`config.mk`:
```
export PLATFORM = ihp-sg13g2
export DESIGN_NAME = order_scheduler
export DESIGN_NICKNAME = d
export VERILOG_FILES = /design/src/rtl/overcooked_pkg.sv /design/src/rtl/order_scheduler_second_tick.sv /design/src/rtl/order_scheduler.sv
export SDC_FILE = /design/constraint.sdc
export NUM_CORES = 1
export LEC_CHECK = 0
export BUFFER_PORTS_ARGS = -buffer_cell sg13g2_buf_1
export CORE_MARGIN = 25
export CORE_UTILIZATION = 67
export DETAILED_ROUTE_END_ITERATION = 8
export GPL_ROUTABILITY_DRIVEN = 0
export GPL_TIMING_DRIVEN = 0
export PLACE_DENSITY = 0.95
export SYNTH_ARGS = -nofsm -noshare
export SYNTH_HDL_FRONTEND = slang
export SYNTH_SLANG_ARGS = --single-unit
```
`constraint.sdc`:
```
create_clock -name clock -period 7.05 [get_ports clock]
set_input_delay 0.705 -clock clock [delete_from_list [all_inputs] [get_ports clock]]
set_output_delay 0.705 -clock clock [all_outputs]
set_load 0.05 [all_outputs]
```
`src/rtl/overcooked_pkg.sv`:
```
// Shared game definitions: game-state codes, slot count and the score/time types,
// plus the score clamp used when applying signed score deltas.
package overcooked_pkg;

  localparam logic [2:0] WELCOME = 3'd0;
  localparam logic [2:0] START   = 3'd1;
  localparam logic [2:0] PLAY    = 3'd2;
  localparam logic [2:0] PAUSE   = 3'd3;
  localparam logic [2:0] FINISH  = 3'd4;

  localparam int NUM_ORDER_SLOTS = 4;

  typedef logic [4:0] order_time_t;
  typedef logic [9:0] points_t;

  function automatic points_t clampPoints(input logic signed [11:0] value);
    if (value < 12'sd0) begin
      return '0;
    end else if (value > 12'sd1023) begin
      return 10'd1023;
    end else begin
      return value[9:0];
    end
  endfunction

endpackage

```
`src/rtl/order_scheduler_second_tick.sv`:
```
// Game-second strobe: counts clock cycles while enabled and pulses tick for one
// cycle every CLK_HZ enabled cycles; the phase is held while enable is low.
module second_tick #(
  parameter int CLK_HZ = 65_000_000
) (
  input  logic clock,
  input  logic reset,
  input  logic enable,
  input  logic clear,
  output logic tick
);

  localparam int CW = (CLK_HZ > 1) ? $clog2(CLK_HZ) : 1;

  logic [CW-1:0] r_count;

  assign tick = enable && (r_count == CW'(CLK_HZ - 1));

  always_ff @(posedge clock) begin
    if (reset || clear) begin
      r_count <= '0;
    end else if (tick) begin
      r_count <= '0;
    end else if (enable) begin
      r_count <= r_count + CW'(1);
    end
  end

endmodule

```
`src/rtl/order_scheduler.sv`:
```
// Four-slot order manager: spawns orders on a fixed cadence, counts them down each
// game second, serves the most urgent order on request and keeps the saturating score.
module order_scheduler
  import overcooked_pkg::*;
#(
  parameter int CLK_HZ         = 65_000_000,
  parameter int ORDER_LIFETIME = 30,
  parameter int SPAWN_INTERVAL = 10,
  parameter int SERVE_POINTS   = 20,
  parameter int EXPIRE_PENALTY = 10
) (
  input  logic                                   clock,
  input  logic                                   reset,
  input  logic [2:0]                             game_state,
  input  logic                                   serve_valid,
  output logic                                   serve_ack,
  output logic                                   serve_nack,
  output logic [NUM_ORDER_SLOTS-1:0]             orders,
  output logic [NUM_ORDER_SLOTS-1:0][4:0]        order_times,
  output logic [9:0]                             point_total
);

  localparam int SW = $clog2(NUM_ORDER_SLOTS);

  order_time_t [NUM_ORDER_SLOTS-1:0] r_times;
  order_time_t [NUM_ORDER_SLOTS-1:0] w_nextTimes;
  logic [NUM_ORDER_SLOTS-1:0]        r_orders;
  logic [NUM_ORDER_SLOTS-1:0]        w_nextOrders;
  points_t                           r_points;
  points_t                           w_nextPoints;
  logic                              r_ack;
  logic                              r_nack;
  logic [7:0]                        r_spawnCnt;
  logic [7:0]                        w_spawnCntInc;
  logic                              w_tick;
  logic                              w_play;
  logic                              w_clear;
  logic                              w_found;
  logic                              w_doServe;
  logic                              w_spawnNow;
  logic                              w_spawnDone;
  logic [SW-1:0]                     w_target;
  order_time_t                       w_best;
  logic [2:0]                        w_expireCnt;
  logic [11:0]                       w_award;
  logic [11:0]                       w_penalty;
  logic signed [11:0]                w_delta;
  logic signed [11:0]                w_sum;

  assign w_play  = (game_state == PLAY);
  assign w_clear = (game_state == WELCOME) || (game_state == START);

  second_tick #(.CLK_HZ(CLK_HZ)) u_secondTick (
    .clock  (clock),
    .reset  (reset),
    .enable (w_play),
    .clear  (w_clear),
    .tick   (w_tick)
  );

  // Serve target: smallest remaining time, strict compare keeps the lowest index on ties.
  always_comb begin
    w_found  = 1'b0;
    w_target = '0;
    w_best   = '0;
    for (int i = 0; i < NUM_ORDER_SLOTS; i++) begin
      if (r_times[i] != '0 && (!w_found || r_times[i] < w_best)) begin
        w_found  = 1'b1;
        w_target = SW'(i);
        w_best   = r_times[i];
      end
    end
  end

  assign w_doServe = serve_valid && w_play && w_found;

  // Spawns only look at slots empty at the start of the cycle, so freed slots wait a tick.
  always_comb begin
    w_nextTimes   = r_times;
    w_expireCnt   = '0;
    w_spawnDone   = 1'b0;
    w_spawnCntInc = r_spawnCnt + 8'd1;
    w_spawnNow    = w_tick && (w_spawnCntInc == 8'(SPAWN_INTERVAL));
    for (int i = 0; i < NUM_ORDER_SLOTS; i++) begin
      if (w_doServe && w_target == SW'(i)) begin
        w_nextTimes[i] = '0;
      end else if (w_tick && r_times[i] != '0) begin
        if (r_times[i] == 5'd1) begin
          w_nextTimes[i] = '0;
          w_expireCnt    = w_expireCnt + 3'd1;
        end else begin
          w_nextTimes[i] = r_times[i] - 5'd1;
        end
      end
    end
    for (int i = 0; i < NUM_ORDER_SLOTS; i++) begin
      if (w_spawnNow && !w_spawnDone && r_times[i] == '0) begin
        w_nextTimes[i] = 5'(ORDER_LIFETIME);
        w_spawnDone    = 1'b1;
      end
    end
    for (int i = 0; i < NUM_ORDER_SLOTS; i++) begin
      w_nextOrders[i] = |w_nextTimes[i];
    end
  end

  assign w_award      = w_doServe ? (12'(SERVE_POINTS) + 12'(w_best)) : 12'd0;
  assign w_penalty    = 12'(EXPIRE_PENALTY) * 12'(w_expireCnt);
  assign w_delta      = $signed(w_award - w_penalty);
  assign w_sum        = $signed({2'b00, r_points}) + w_delta;
  assign w_nextPoints = clampPoints(w_sum);

  always_ff @(posedge clock) begin
    if (reset || w_clear) begin
      r_times    <= '0;
      r_orders   <= '0;
      r_points   <= '0;
      r_spawnCnt <= 8'(SPAWN_INTERVAL - 1);
    end else begin
      r_times  <= w_nextTimes;
      r_orders <= w_nextOrders;
      r_points <= w_nextPoints;
      if (w_tick) begin
        r_spawnCnt <= w_spawnNow ? 8'd0 : w_spawnCntInc;
      end
    end
  end

  always_ff @(posedge clock) begin
    if (reset) begin
      r_ack  <= 1'b0;
      r_nack <= 1'b0;
    end else begin
      r_ack  <= w_doServe;
      r_nack <= serve_valid && !w_doServe;
    end
  end

  assign serve_ack   = r_ack;
  assign serve_nack  = r_nack;
  assign orders      = r_orders;
  assign order_times = r_times;
  assign point_total = r_points;

endmodule

```
# --- Word-level counts from Yosys, hierarchy flattened ---
# Index checks and enable logic that the tools add are counted.
# Widths: inputs -> output; s select.
word_totals:
  in_bits: 6
  mem_count: 0
  mem_bits_rw: 0
  latchBits: 0
  output_inout_bits: 36
  word_cells: 135
  romBits: 0
  ff_bits: 70
op_classes:
  eq_ne: 11
  div: 0
  order_cmp: 5
  multipliers: 1
  bitwise: 0
  n_mux: 45
  shift: 0
  n_reduce_logical: 51
  addsub: 12
op_table:
  columns: ["cell", "count"]
  rows:
  - ["$mux 5", 20]
  - ["$mux 3", 9]
  - ["$add 26x1->26 const B", 1]
  - ["$eq 26x26->1 const B", 1]
  - ["$logic_and 1x1->1", 23]
  - ["$eq 5x1->1 const B", 4]
  - ["$logic_not 5->1", 4]
  - ["$reduce_bool 5->1", 4]
  - ["$reduce_or 5->1", 4]
  - ["$sub 5x1->5 const B", 4]
  - ["$lt 5x5->1", 3]
  - ["$add 11x8->12", 1]
  - ["$gt 12x11->1 const B", 1]
  - ["$lt 12x1->1 const B", 1]
  - ["$mux 1", 11]
  - ["$mux 10", 1]
  - ["$add 3x1->3 const B", 3]
  - ["$add 8x1->8 const B", 1]
  - ["$eq 8x4->1 const B", 1]
  - ["$mux 8", 1]
  - ["$sub 6x7->8", 1]
  - ["$logic_not 1->1", 7]
  - ["$add 5x5->6 const A", 1]
  - ["$mul 3x3->6 const A", 1]
  - ["10 further kinds", 17]

# --- Logic depth before layout (Yosys ltp) ---
# Gate-level depths: netlist (run 1).
logic_depth:
  ltp_word: 34
  ltp_mapped: 26
  depth_no_buf: 18

# --- Cells and area by module ---
# A second synthesis (run 1) with hierarchy kept.
unflattened:
  cells_unflattened: 736
  hier_area_um2: 10098.5
by_module_without_submodules:
  columns: ["module", "seq_area_each_um2", "area_per_inst_um2", "n_inst", "cells_each"]
  rows:
  - ["order_scheduler", 2155.5, 7614.5, 1, 594]
  - ["second_tick", 1273.7, 2483.9, 1, 142]

# --- Worst setup path before layout (run 1) ---
# Ideal clock, no wire load.
synth_timing:
  path_type: "register to register"
  start: "reg r_times, in the netlist order_times[1]"
  end: "reg r_points[8] (netlist: point_total[8])"
  arrival_ps: 3418
  path_buffers: 5
  setup_slack_ps: 3516
  t_required_ps: 6933
  period_less_slack_ps: 3534
  stages_incl_launch_ff: 24
  setup_ps: 117
  cell_sequence: "dfrbpq_1 > buf_4 > and2_1 > a221oi_1 > or3_1 > a21o_1 > buf_1 > a221oi_1 > or4_1 > buf_8 > a22oi_1 > or4_1 > buf_4 > a221oi_1 > nand3b_1 > nand4_1 > a21o_1 > a221oi_1 > a22oi_1 > o21ai_1 > nand3_1 > buf_1 > a221oi_1 > a21o_1"
synth_between:
  elab_chain_cells: 34
  elab_cells_between_ends: 59
  cone_classes: "6 x add/sub; 1 x mul; 5 x order compare; 4 x eq/ne; 25 x mux; 18 x reduce/logical"
synth_lines:
  columns: ["element", "line_no", "text"]
  rows:
  - ["start: declaration", "order_scheduler.sv:25", "order_time_t [NUM_ORDER_SLOTS-1:0] r_times;"]
  - ["start signal: assignment", "order_scheduler.sv:120", "r_times <= w_nextTimes;"]
  - ["$reduce_bool 5->1", "order_scheduler.sv:67, order_scheduler.sv:87", null]
  - ["$mux 5 / $mux 1 (equally long branches)", "order_scheduler.sv:67", "if (r_times[i] != '0 && (!w_found || r_times[i] < w_best)) begin"]
  - ["$lt 5x5->1 / $logic_not 1->1 (equally long branches)", "order_scheduler.sv:67", null]
  - ["$logic_or 1x1->1", "order_scheduler.sv:67", null]
  - ["$logic_and 1x1->1", "order_scheduler.sv:67", null]
  - ["$mux 5 / $mux 1 (equally long branches)", "order_scheduler.sv:67", null]
  - ["$lt 5x5->1 / $logic_not 1->1 (equally long branches)", "order_scheduler.sv:67", null]
  - ["$logic_or 1x1->1", "order_scheduler.sv:67", null]
  - ["(+18 left out)", null, null]
  - ["$mux 3", "order_scheduler.sv:88", "if (r_times[i] == 5'd1) begin"]
  - ["$mux 3", "order_scheduler.sv:87", "end else if (w_tick && r_times[i] != '0) begin"]
  - ["$mux 3", "order_scheduler.sv:85", "if (w_doServe && w_target == SW'(i)) begin"]
  - ["$mul 3x3->6", "order_scheduler.sv:108", "assign w_penalty = 12'(EXPIRE_PENALTY) * 12'(w_expireCnt);"]
  - ["$sub 6x7->8 (*)", "order_scheduler.sv:109", "assign w_delta = $signed(w_award - w_penalty);"]
  - ["$add 11x8->12 (*)", "order_scheduler.sv:110", "assign w_sum = $signed({2'b00, r_points}) + w_delta;"]
  - ["$gt 12x11->1 / $lt 12x1->1 (equally long branches)", "overcooked_pkg.sv:19, overcooked_pkg.sv:17", null]
  - ["$mux 10 / $reduce_or 2->1 (equally long branches)", null, null]
  - ["end signal: assignment", "order_scheduler.sv:122", "r_points <= w_nextPoints;"]
  - ["end: declaration", "order_scheduler.sv:29", "points_t r_points;"]
# Every way passes the cells marked *; elsewhere a longest branch is shown, timed or not.
# A chain may end at the register's enable or synchronous reset.

# --- Worst setup path in the final report (run 1) ---
layout_timing:
  start: "reg r_times, in the netlist order_times[2]"
  end: "reg r_points[6] (netlist: point_total[6])"
# Same word-level chain as after synthesis.

==> metrics.txt, run 1 <==
max capacitance violation total=0; slew margin rel.=0.694; combinational share of power=0.018; post-route ant nets=0; DRC errors left=0; NetSw=131 uW; gr usage total=0.101; worst hold path type=flip-flop to flip-flop; Initial DRC Count=719; Crit Path Class=flip-flop to flip-flop; r2r setup slk=~2400 ps; first-pass GRT wire length=34.8 mm; commonest non-fill, non-tap cells in the layout=buf_1 (106), nor2_1 (82), nand2_1 (71), dfrbpq_1 (70), tiehi (70); Setup crit start kind=flip-flop; post-cts sizing count=0; Max Freq=0.216 GHz; setup bufs post-CTS=0; Yosys top cell by area=dfrbpq_1; crit path max fanout=8; tap cells=0; reg2reg start=order_times[2]; Max Root-Sink Buffers=2; max-fanout violation count=1; # nets final=898; CTS tree=done; LEAKAGE=0.238 uW; Netlist Area Pre-Place=9900 um2; Tot Pwr=845 uW; total clock sinks=70; Core Footprint=14200 um2; filler cell count=just under 600; Pint=714 uW; Worst EP required=7260 ps; Tcrit/Tclk final=0.658; I/O pins=42; pin count of the biggest net entering global routing=17; root cell of the clock tree=buf_4; wire length on Metal3=8.45 mm; Worst setup startpoint=order_times[2]; Period minus WS final=4640 ps; worst-skew pair later-pin latency=330 ps; DRT Metal2 WL=10.4 mm; max-slew violations=0; DP Area=10900 um2; Final Hold Fails=0; reg2reg end=point_total[6]; RSZ-0062 raised after global routing=false; share of cells above drive strength 1=0.0444; peak supply drop=1.77 mV; Die Height=172 um; Post-CTS Hold Buffers=0; flops & latches, synth=70; via count=5954; initial antenna violation count=0; Metal4 wire len=2.51 mm; sw frac=0.155; gr ovfl total=0; Worst-Margin Slew=between 700 and 800 ps; pwr dens=between 70 and 80 nW/um2; Worst Reg-to-Reg Cells=25; Mapped Cells=737; critical path data arrival time=4850 ps; HPWL Detailed=16.8 mm; failing checks=fanout limit; Hold Crit Depth=2; Sequential Power Share=0.634; top post-synthesis cells by area=dfrbpq_1 (35%), nor2_1 (6.0%), a21oi_1 (5.6%); vias in the first global route=5509; CTS clock-pin slew for the worst setup and hold paths=30 ps; slowest stage cell, crit path=nor4_2; post-synthesis sequential area ratio=0.346; design area=between 10000 and 15000 um2; row count=31; endpoint type of the worst setup path=flip-flop; Final Skew=4.18 ps; Die Wd=roughly 170 um; Ant. Diodes=0; Synth Area per Inst=13.4 um2; port bufs=41; library cells used by synthesis=34; H-tree Lvls=4; Detailed Route WL=21.4 mm; status=complete, but fails checks; Worst path max stage delay=320 ps; Via density=6.62; initial core utilization=0.699; routed len/inst=23.8 um; Layout area overhead=14.5%; worst hold endpoint=u_secondTick.r_count[15]; hold slack=312 ps; drt pass-1 iters=5; total clock buffers created by CTS=17; Clock power frac=0.347; commonest non-fill, non-tap cell in the layout=buf_1; final number of setup-violating endpoints=0; critical hold path startpoint=u_secondTick.r_count[15]; YS warnings=1; share of the synthesized area in the top cell type=0.346; Die ar.=29400 um2; Setup TNS=0 ps
[registers in the layout, indices dropped and copies added, names as in the netlist]
signal                flops
u_secondTick.r_count     26
order_times              20
point_total              10
r_spawnCnt                8
orders                    4
serve_ack                 1
serve_nack                1
[worst max-delay path: cells and delay by family (launching register included)]
family,cells,cell delay [ps]
compound gates,10,1980
flops,1,190
buf+inv,8,950
simple gates,7,1390
[layout make-up]
| cell class | count | area (um2) | share of cell area |
|---|---|---|---|
| inverter | 38 | 207 | 0.0182 |
| clock buffer | 17 | 392 | 0.0346 |
| tie | 70 | 508 | 0.0448 |
| clock inverter | 10 | 54.4 | 0.00480 |
| buffer | 54 | 488 | 0.0430 |
| multi-input combinational | 574 | 5770 | 0.509 |
| sequential | 70 | 3430 | 0.302 |
| timing repair buffer | 67 | 486 | 0.0429 |
[cells by family (layout without fill, tap and decap cells)]
group | Yosys count | after routing | share of synthesized area
buf+inv | 92 | 186 | 0.0702
other cells | 1 | 70 | 0.000733
simple gates | 353 | 353 | 0.321
xor+xnor | 55 | 55 | 0.0806
mux | 10 | 10 | 0.0183
flops | 70 | 70 | 0.346
compound gates | 156 | 156 | 0.163
[metal layers]
| metal | up-vias | share of wire | track usage |
|---|---|---|---|
| Metal2 | 2596 | 0.49 | 0.275 |
| Metal1 | 2875 | - | - |
| Metal5 | - | 0.0023 | 0 |
| Metal4 | 13 | 0.12 | 0.0102 |
| Metal3 | 470 | 0.39 | 0.137 |
[how the worst max path moves through the flow]
stage | to | slack, ps | cells past startpoint
6_report | point_total[6] | 2410 | 25
5_1_grt | point_total[1] | 2060 | 25
4_1_cts | point_total[1] | 2520 | 25
3_5_place_dp | point_total[6] | 2560 | 25
3_3_place_gp | point_total[6] | 2950 | 21
2_1_floorplan | point_total[8] | 3520 | 23
[Yosys cell counts, drive strengths merged]
library cell  instances
a21oi                61
and2                 28
nor3                 36
nor2                 84
mux2                 10
inv                  38
nor4                 21
and4                  6
and3                 12
tiehi                 1
nand2                72
nand4                17
or4                   6
xor2                 20
or2                   7
o21ai                47
nand3b                6
a221oi               22
nand2b               15
buf                  54
or3                   2
a22oi                10
dfrbpq               70
a21o                 16
xnor2                35
nand3                29
nor2b                12
[power by group through the flow]
stage	Clock [uW]	Sequential, uW	Combinational (uW)
6_report	294	536	15.6
4_1_cts	298	536	14.7
2_1_floorplan	0	542	8.86
5_1_grt	317	535	17.7
3_3_place_gp	0	542	12.7
3_5_place_dp	0	542	14.5
[through the flow]
stage               setup slack [ps]  utilization  instances
floorplan                       3520            -        806
global placement                2950        0.755        847
detailed placement              2560        0.768        873
CTS                             2520        0.800        900
global route                    2060        0.800        900
finish                          2410        0.800        900
Note: power is estimated with default switching activity, not from simulation.
==> run 2, diff against run 1 <==
--- a/config.mk
+++ b/config.mk
@@ -7,11 +7,11 @@
 export LEC_CHECK = 0
 export BUFFER_PORTS_ARGS = -buffer_cell sg13g2_buf_1
 export CORE_MARGIN = 25
-export CORE_UTILIZATION = 67
+export CORE_UTILIZATION = 62
 export DETAILED_ROUTE_END_ITERATION = 8
 export GPL_ROUTABILITY_DRIVEN = 0
 export GPL_TIMING_DRIVEN = 0
-export PLACE_DENSITY = 0.95
+export PLACE_DENSITY = 0.92
 export SYNTH_ARGS = -nofsm -noshare
 export SYNTH_HDL_FRONTEND = slang
 export SYNTH_SLANG_ARGS = --single-unit
==> constraint.sdc (replaced) <==
create_clock -name clock -period 4.4 [get_ports clock]
set_input_delay 0.44 -clock clock [delete_from_list [all_inputs] [get_ports clock]]
set_output_delay 0.44 -clock clock [all_outputs]
set_load 0.05 [all_outputs]
==> run 2 against run 1 <==
  * The run still ends with fanout limit unresolved
  * Sequential power is 60% higher
  * Combinational power is 57% higher
  * Die area is 5.7% higher
  * Power is 60% higher
  * Clock skew is 2.1 ps higher
  * Fmax is 9.4% higher
  * Wire length is 2.6% higher
  * Global-route usage is 0.81 points lower
  * Worst setup slack worse by 2300 ps
  * Non-clock buffer count is 23 higher
  * Critical endpoint unchanged
==> metrics.txt, run 2 (synthesized netlist as in run 1, its figures left out) <==
peak supply drop=2.38 mV (+34%); Max Root-Sink Buffers=2 (unchanged); max capacitance violation total=0 (unchanged); worst hold path type=input port to flip-flop; design area=11600 um2 (+2.1%); failing checks=fanout limit; first-pass GRT wire length=34.2 mm (-1.6%); critical hold path startpoint=reset; HPWL Detailed=16.9 mm (+0.73%); share of cells above drive strength 1=0.0650 (+0.0206); status=complete, but fails checks; # nets final=921 (+2.6%); hold slack=257 ps (-55.2 ps); Worst setup startpoint=order_times[9]; initial antenna violation count=0 (unchanged); H-tree Lvls=4 (unchanged); Final Skew=6.24 ps (+2.05 ps); endpoint type of the worst setup path=flip-flop; gr usage total=0.0930 (-0.00811); Setup crit start kind=flip-flop; Core Footprint=15700 um2 (+11%); commonest non-fill, non-tap cells in the layout=buf_1 (113), nor2_1 (82), nand2_1 (71), dfrbpq_1 (70), tiehi (70); r2r setup slk=160 ps (-2250 ps); CTS clock-pin slew for the worst setup and hold paths=40 ps (about the same); Worst path max stage delay=220 ps (-100 ps); Die Height=176 um (+2.8%); Period minus WS final=4240 ps (-400 ps); slew margin rel.=0.690 (-0.00341); worst-skew pair later-pin latency=340 ps (about the same); commonest non-fill, non-tap cell in the layout=buf_1; Die ar.=31100 um2 (+5.7%); gr ovfl total=0 (unchanged); routed len/inst=23.8 um (about the same); drt pass-1 iters=5 (unchanged); initial core utilization=0.631 (-0.0674); worst hold endpoint=serve_ack; filler cell count=726 (+22%); total clock sinks=70 (unchanged); reg2reg end=point_total[6]; most frequent CP cell=buf_2; pin count of the biggest net entering global routing=17 (unchanged); Inst Count DP=873 (unchanged); max-fanout violation count=1 (unchanged); slowest stage cell, crit path=a221oi_1; Detailed Route WL=22.0 mm (+2.6%); Die Wd=176 um (+2.8%); CTS tree=done; tap cells=0 (unchanged); row count=33 (+6.5%); Most flops, register=u_secondTick.r_count; max-slew violations=0 (unchanged); max reg flops=26 (unchanged); Hold Crit Depth=2 (unchanged); pwr dens=117 nW/um2 (+57%); Max Freq=0.236 GHz (+9.4%); Crit Path Class=flip-flop to flip-flop; Worst Reg-to-Reg Cells=30 (+20%); vias in the first global route=5362 (-2.7%); LEAKAGE=0.317 uW (+33%); Final Hold Fails=0 (unchanged); Post-CTS Hold Buffers=0 (unchanged); critical path data arrival time=4460 ps (-390 ps); Layout area overhead=16.9%; Layout Cells excl Fill=923 (+2.6%); DP Area=10900 um2 (unchanged); Worst EP required=4620 ps (-2640 ps); reg2reg start=order_times[9]; I/O pins=42 (unchanged); port bufs=41 (unchanged); DRC errors left=0 (unchanged); root cell of the clock tree=buf_4; Ant. Diodes=0 (unchanged); crit path max fanout=8 (unchanged); Tcrit/Tclk final=0.963 (+0.305); via count=6028 (+1.2%); Worst-Margin Slew=777 ps (+8.55 ps); Initial DRC Count=676 (-6.0%); Via density=6.53 (-1.3%); post-route ant nets=0 (unchanged); final number of setup-violating endpoints=0 (unchanged); total clock buffers created by CTS=17 (unchanged)
==> run 2: cell type report <==
cell class	instances	area [um2]	area share
multi-input combinational	574	5790	0.500
sequential	70	3430	0.296
timing repair buffer	91	709	0.0613
tie	70	508	0.0439
buffer	53	483	0.0417
clock buffer	17	392	0.0339
inverter	38	209	0.0180
clock inverter	10	54.4	0.00470
==> run 2: stage by stage <==
step,setup TNS (ps),total power [uW],worst slack (ps),util
finish,0,1360,161,0.738
CTS,0,1360,2.51,0.725
global placement,0,888,554,0.682
detailed placement,-602,891,-70.5,0.694
global route,-877,1390,-107,0.738
floorplan,0,883,866,-
==> run 2: routing by layer <==
| layer | wire length [um] | vias up | GRT usage |
|---|---|---|---|
| Metal5 | 76 | - | 0 |
| Metal4 | 2510 | 13 | 0.00489 |
| Metal3 | 8690 | 442 | 0.132 |
| Metal1 | - | 2914 | - |
| Metal2 | 10700 | 2659 | 0.249 |
==> run 2: power breakdown <==
part           switching [uW]  internal, uW  total (uW)
Combinational            20.0          4.40        24.5
Clock                     191           281         472
Sequential              0.324           858         859
Total                     212          1140        1360
==> run 2: how the worst max path moves through the flow <==
stage / slack [ps] / cells after the start / endpoint
global route: -110 / 27 / point_total[2]
finish: 160 / 30 / point_total[6]
global placement: 550 / 21 / point_total[6]
floorplan: 870 / 23 / point_total[8]
detailed placement: -70 / 25 / point_total[6]
CTS: 3 / 27 / point_total[2]
==> run 2: worst max-delay path, delay by kind of cell (launching register included) <==
kind	cells	cell delay, ps
and+or+nand+nor	8	1050
AOI/OAI and AO/OA	10	1460
DFF	1	180
buffers and inverters	12	1400
==> run 2: timing repair <==
item,4_1_cts,5_1_grt
cloned,0,0
gates resized for setup,0,18
pin swaps,2,19
setup buffers,5,19
endpoints found under the setup margin,9,10
==> run 3, diff against run 2 <==
--- a/config.mk
+++ b/config.mk
@@ -5,13 +5,14 @@
 export SDC_FILE = /design/constraint.sdc
 export NUM_CORES = 1
 export LEC_CHECK = 0
+export ABC_AREA = 1
 export BUFFER_PORTS_ARGS = -buffer_cell sg13g2_buf_1
 export CORE_MARGIN = 25
-export CORE_UTILIZATION = 62
+export CORE_UTILIZATION = 61
 export DETAILED_ROUTE_END_ITERATION = 8
 export GPL_ROUTABILITY_DRIVEN = 0
 export GPL_TIMING_DRIVEN = 0
-export PLACE_DENSITY = 0.92
+export PLACE_DENSITY = 0.91
 export SYNTH_ARGS = -nofsm -noshare
 export SYNTH_HDL_FRONTEND = slang
 export SYNTH_SLANG_ARGS = --single-unit
==> run 3 against run 2 <==
  * The run still ends with fanout limit unresolved
  * Via count decreased by 12%
  * Clock-buffer cell count unchanged
  * Cell count decreased by 3.3%
  * Register-to-register slack got worse by 90 ps
  * Final area decreased by 8.8%
  * Largest cell class unchanged
  * Highest routed layer unchanged
==> metrics.txt, run 3 <==
endpoint type of the worst setup path=flip-flop; Sequential Power Share=0.634 (about the same); drt pass-1 iters=5 (unchanged); worst hold endpoint=serve_ack; Detailed Route WL=18.8 mm (-15%); reg2reg start=order_times[3]; Max Root-Sink Buffers=2 (unchanged); CTS tree=done; port bufs=41 (unchanged); Clock power frac=0.347 (about the same); Final Skew=8.41 ps (+2.18 ps); Netlist Area Pre-Place=8820 um2 (-11%); Worst path max stage delay=220 ps (about the same); failing checks=fanout limit; Layout Cells excl Fill=893 (-3.3%); gr usage total=0.0848 (-0.00818); pwr dens=128 nW/um2 (+9.6%); I/O pins=42 (unchanged); Worst-Margin Slew=353 ps (-424 ps); Inst Count DP=827 (-5.3%); CTS clock-pin slew for the worst setup and hold paths=30 ps (about the same); Top FF cell, synth=dfrbpq_1; max-slew violations=0 (unchanged); gr ovfl total=0 (unchanged); Core Footprint=14000 um2 (-11%); max capacitance violation total=0 (unchanged); worst-skew pair later-pin latency=340 ps (about the same); NetSw=210 uW (-0.88%); Post-CTS Hold Buffers=0 (unchanged); crit path max fanout=8 (unchanged); Most flops, register=u_secondTick.r_count; library cells used by synthesis=32 (-5.9%); YS warnings=1 (unchanged); r2r setup slk=70 ps (-90 ps); Metal4 GRT Util=0.00860 (+0.00371); Final Hold Fails=0 (unchanged); total clock buffers created by CTS=17 (unchanged); grt Metal2 use=0.229 (-0.0205); Ant. Diodes=0 (unchanged); share of the synthesized area in the top cell type=0.389 (+0.0425); Layout area overhead=19.7%; critical hold path startpoint=reset; post-synthesis sequential area ratio=0.389 (+0.0425); Yosys top cell by area=dfrbpq_1; reg2reg end=point_total[9]; Max Freq=0.231 GHz (-2.0%); Pint=1140 uW (+0.10%); Hold Crit Depth=2 (unchanged); hold slack=267 ps (+9.97 ps); DP Worst Slack=-247 ps (-177 ps); LEAKAGE=0.277 uW (-13%); initial antenna violation count=0 (unchanged); top post-synthesis cells by area=dfrbpq_1 (39%), nor2_1 (9.5%), nand2_1 (7.8%); row count=31 (-6.1%); Worst Path Buf+Inv=11 (-1); Die Wd=170 um (-3.5%); HPWL Detailed=13.9 mm (-17%); Die Height=170 um (-3.5%); max reg flops=26 (unchanged); combinational share of power=0.019 (about the same); routed len/inst=21.0 um (-12%); Period minus WS final=4330 ps (+88.2 ps); most frequent CP cell=nand2_2; first-pass GRT wire length=28.7 mm (-16%); critical path data arrival time=4550 ps (+90 ps); Die ar.=29000 um2 (-6.8%); post-route ant nets=0 (unchanged); grt Metal3 use=0.116 (-0.0157); via count=5296 (-12%); status=complete, but fails checks; H-tree Lvls=4 (unchanged); Crit Path Class=flip-flop to flip-flop; share of cells above drive strength 1=0.141 (+0.0761); synth cell count leaders=nor2_1 (115), inv_1 (95), nand2_1 (95); max-fanout violation count=1 (unchanged); Worst EP required=4620 ps (about the same); flops & latches, synth=70 (unchanged); peak supply drop=2.96 mV (+24%); Via density=5.93 (-9.2%); slowest stage cell, crit path=dfrbpq_2; slew margin rel.=0.859 (+0.169); final number of setup-violating endpoints=0 (unchanged); root cell of the clock tree=buf_4; count leader, synth=nor2_1; Initial DRC Count=448 (-34%); worst hold path type=input port to flip-flop; DRC errors left=0 (unchanged); commonest non-fill, non-tap cell in the layout=nor2_1; CP delay by family, top=simple AND/OR/NAND/NOR gates; initial core utilization=0.630 (-0.00152); setup ws final=72.4 ps (-88.2 ps); Tcrit/Tclk final=0.984 (+0.0200); # nets final=891 (-3.3%); filler cell count=609 (-16%); vias in the first global route=4781 (-11%); total clock sinks=70 (unchanged); Synth Area per Inst=12.5 um2 (-7.0%); sw frac=0.155 (-0.00129); final core occ=0.754 (+0.0161); Setup TNS=0 ps (unchanged); Mapped Cells=706 (-4.2%); tap cells=0 (unchanged); GRT busiest layer=Metal2; commonest non-fill, non-tap cells in the layout=nor2_1 (111), inv_1 (102), buf_1 (94), nand2_1 (86), tiehi (70); pin count of the biggest net entering global routing=17 (unchanged); Setup crit start kind=flip-flop; Worst Reg-to-Reg Cells=51 (+70%)
run 3: cell types whose count changed in the layout (fill, tap and decap cells not counted), sizes merged, moves of 19 or more:
cell,delta
a21oi,-29
buf,-38
xnor2,-19
a221oi,-22
inv,+65
nand3,+30
and2,-22
o21ai,-23
nor2,+54
nand2,+58
run 3: area by class of cell:
type                    instances  area, um2  area share
flip-flops and latches         70       3450       0.326
tie cells                      70        508      0.0481
multi-input cells             517       4680       0.443
clock inverters                10       54.4     0.00515
plain buffers                  15        174      0.0165
inverters                     103        595      0.0564
repair buffers                 91        715      0.0677
clock buffers                  17        392      0.0371
run 3: worst max-delay path by stage:
stage,to,cells past startpoint,from
CTS,point_total[3],50,order_times[2]
global route,point_total[9],51,order_times[3]
global placement,point_total[3],49,order_times[3]
detailed placement,point_total[4],49,order_times[2]
floorplan,point_total[4],50,order_times[2]
finish,point_total[9],51,order_times[3]
run 3: power groups by stage:
| stage | Sequential, uW | Clock (uW) | Combinational [uW] |
|---|---|---|---|
| floorplan | 868 | 0 | 14.4 |
| global placement | 868 | 0 | 21.3 |
| detailed placement | 868 | 0 | 23.5 |
| CTS | 858 | 480 | 23.8 |
| global route | 858 | 510 | 29.8 |
| finish | 859 | 469 | 26.3 |
run 3: repair_timing:
| action | CTS | global route |
|---|---|---|
| pin swaps | 1 | 24 |
| gates resized for setup | 6 | 33 |
| setup endpoints to repair | 10 | 10 |
| setup buffers | 3 | 37 |
run 3: logic make-up (layout without fill, tap and decap cells):
kind of cell | count (synthesis) | count (layout) | share of synthesized area
AO/OA/AOI/OAI | 60 | 60 | 0.0644
AND/OR/NAND/NOR | 437 | 437 | 0.427
XOR/XNOR | 20 | 20 | 0.0329
other | 1 | 70 | 0.000823
flip-flops | 70 | 70 | 0.389
buffers and inverters | 118 | 236 | 0.0862
run 3: per-layer routing:
| layer | up-vias | wire [um] |
|---|---|---|
| Metal5 | - | 68 |
| Metal4 | 14 | 2020 |
| Metal3 | 375 | 6910 |
| Metal2 | 2289 | 9810 |
| Metal1 | 2618 | - |
run 3: metrics by stage:
stage / area, um2 / power [uW]
floorplan: 9320 / 883
global placement: 9620 / 889
detailed placement: 9700 / 891
CTS: 10200 / 1360
global route: 10600 / 1400
finish: 10600 / 1350
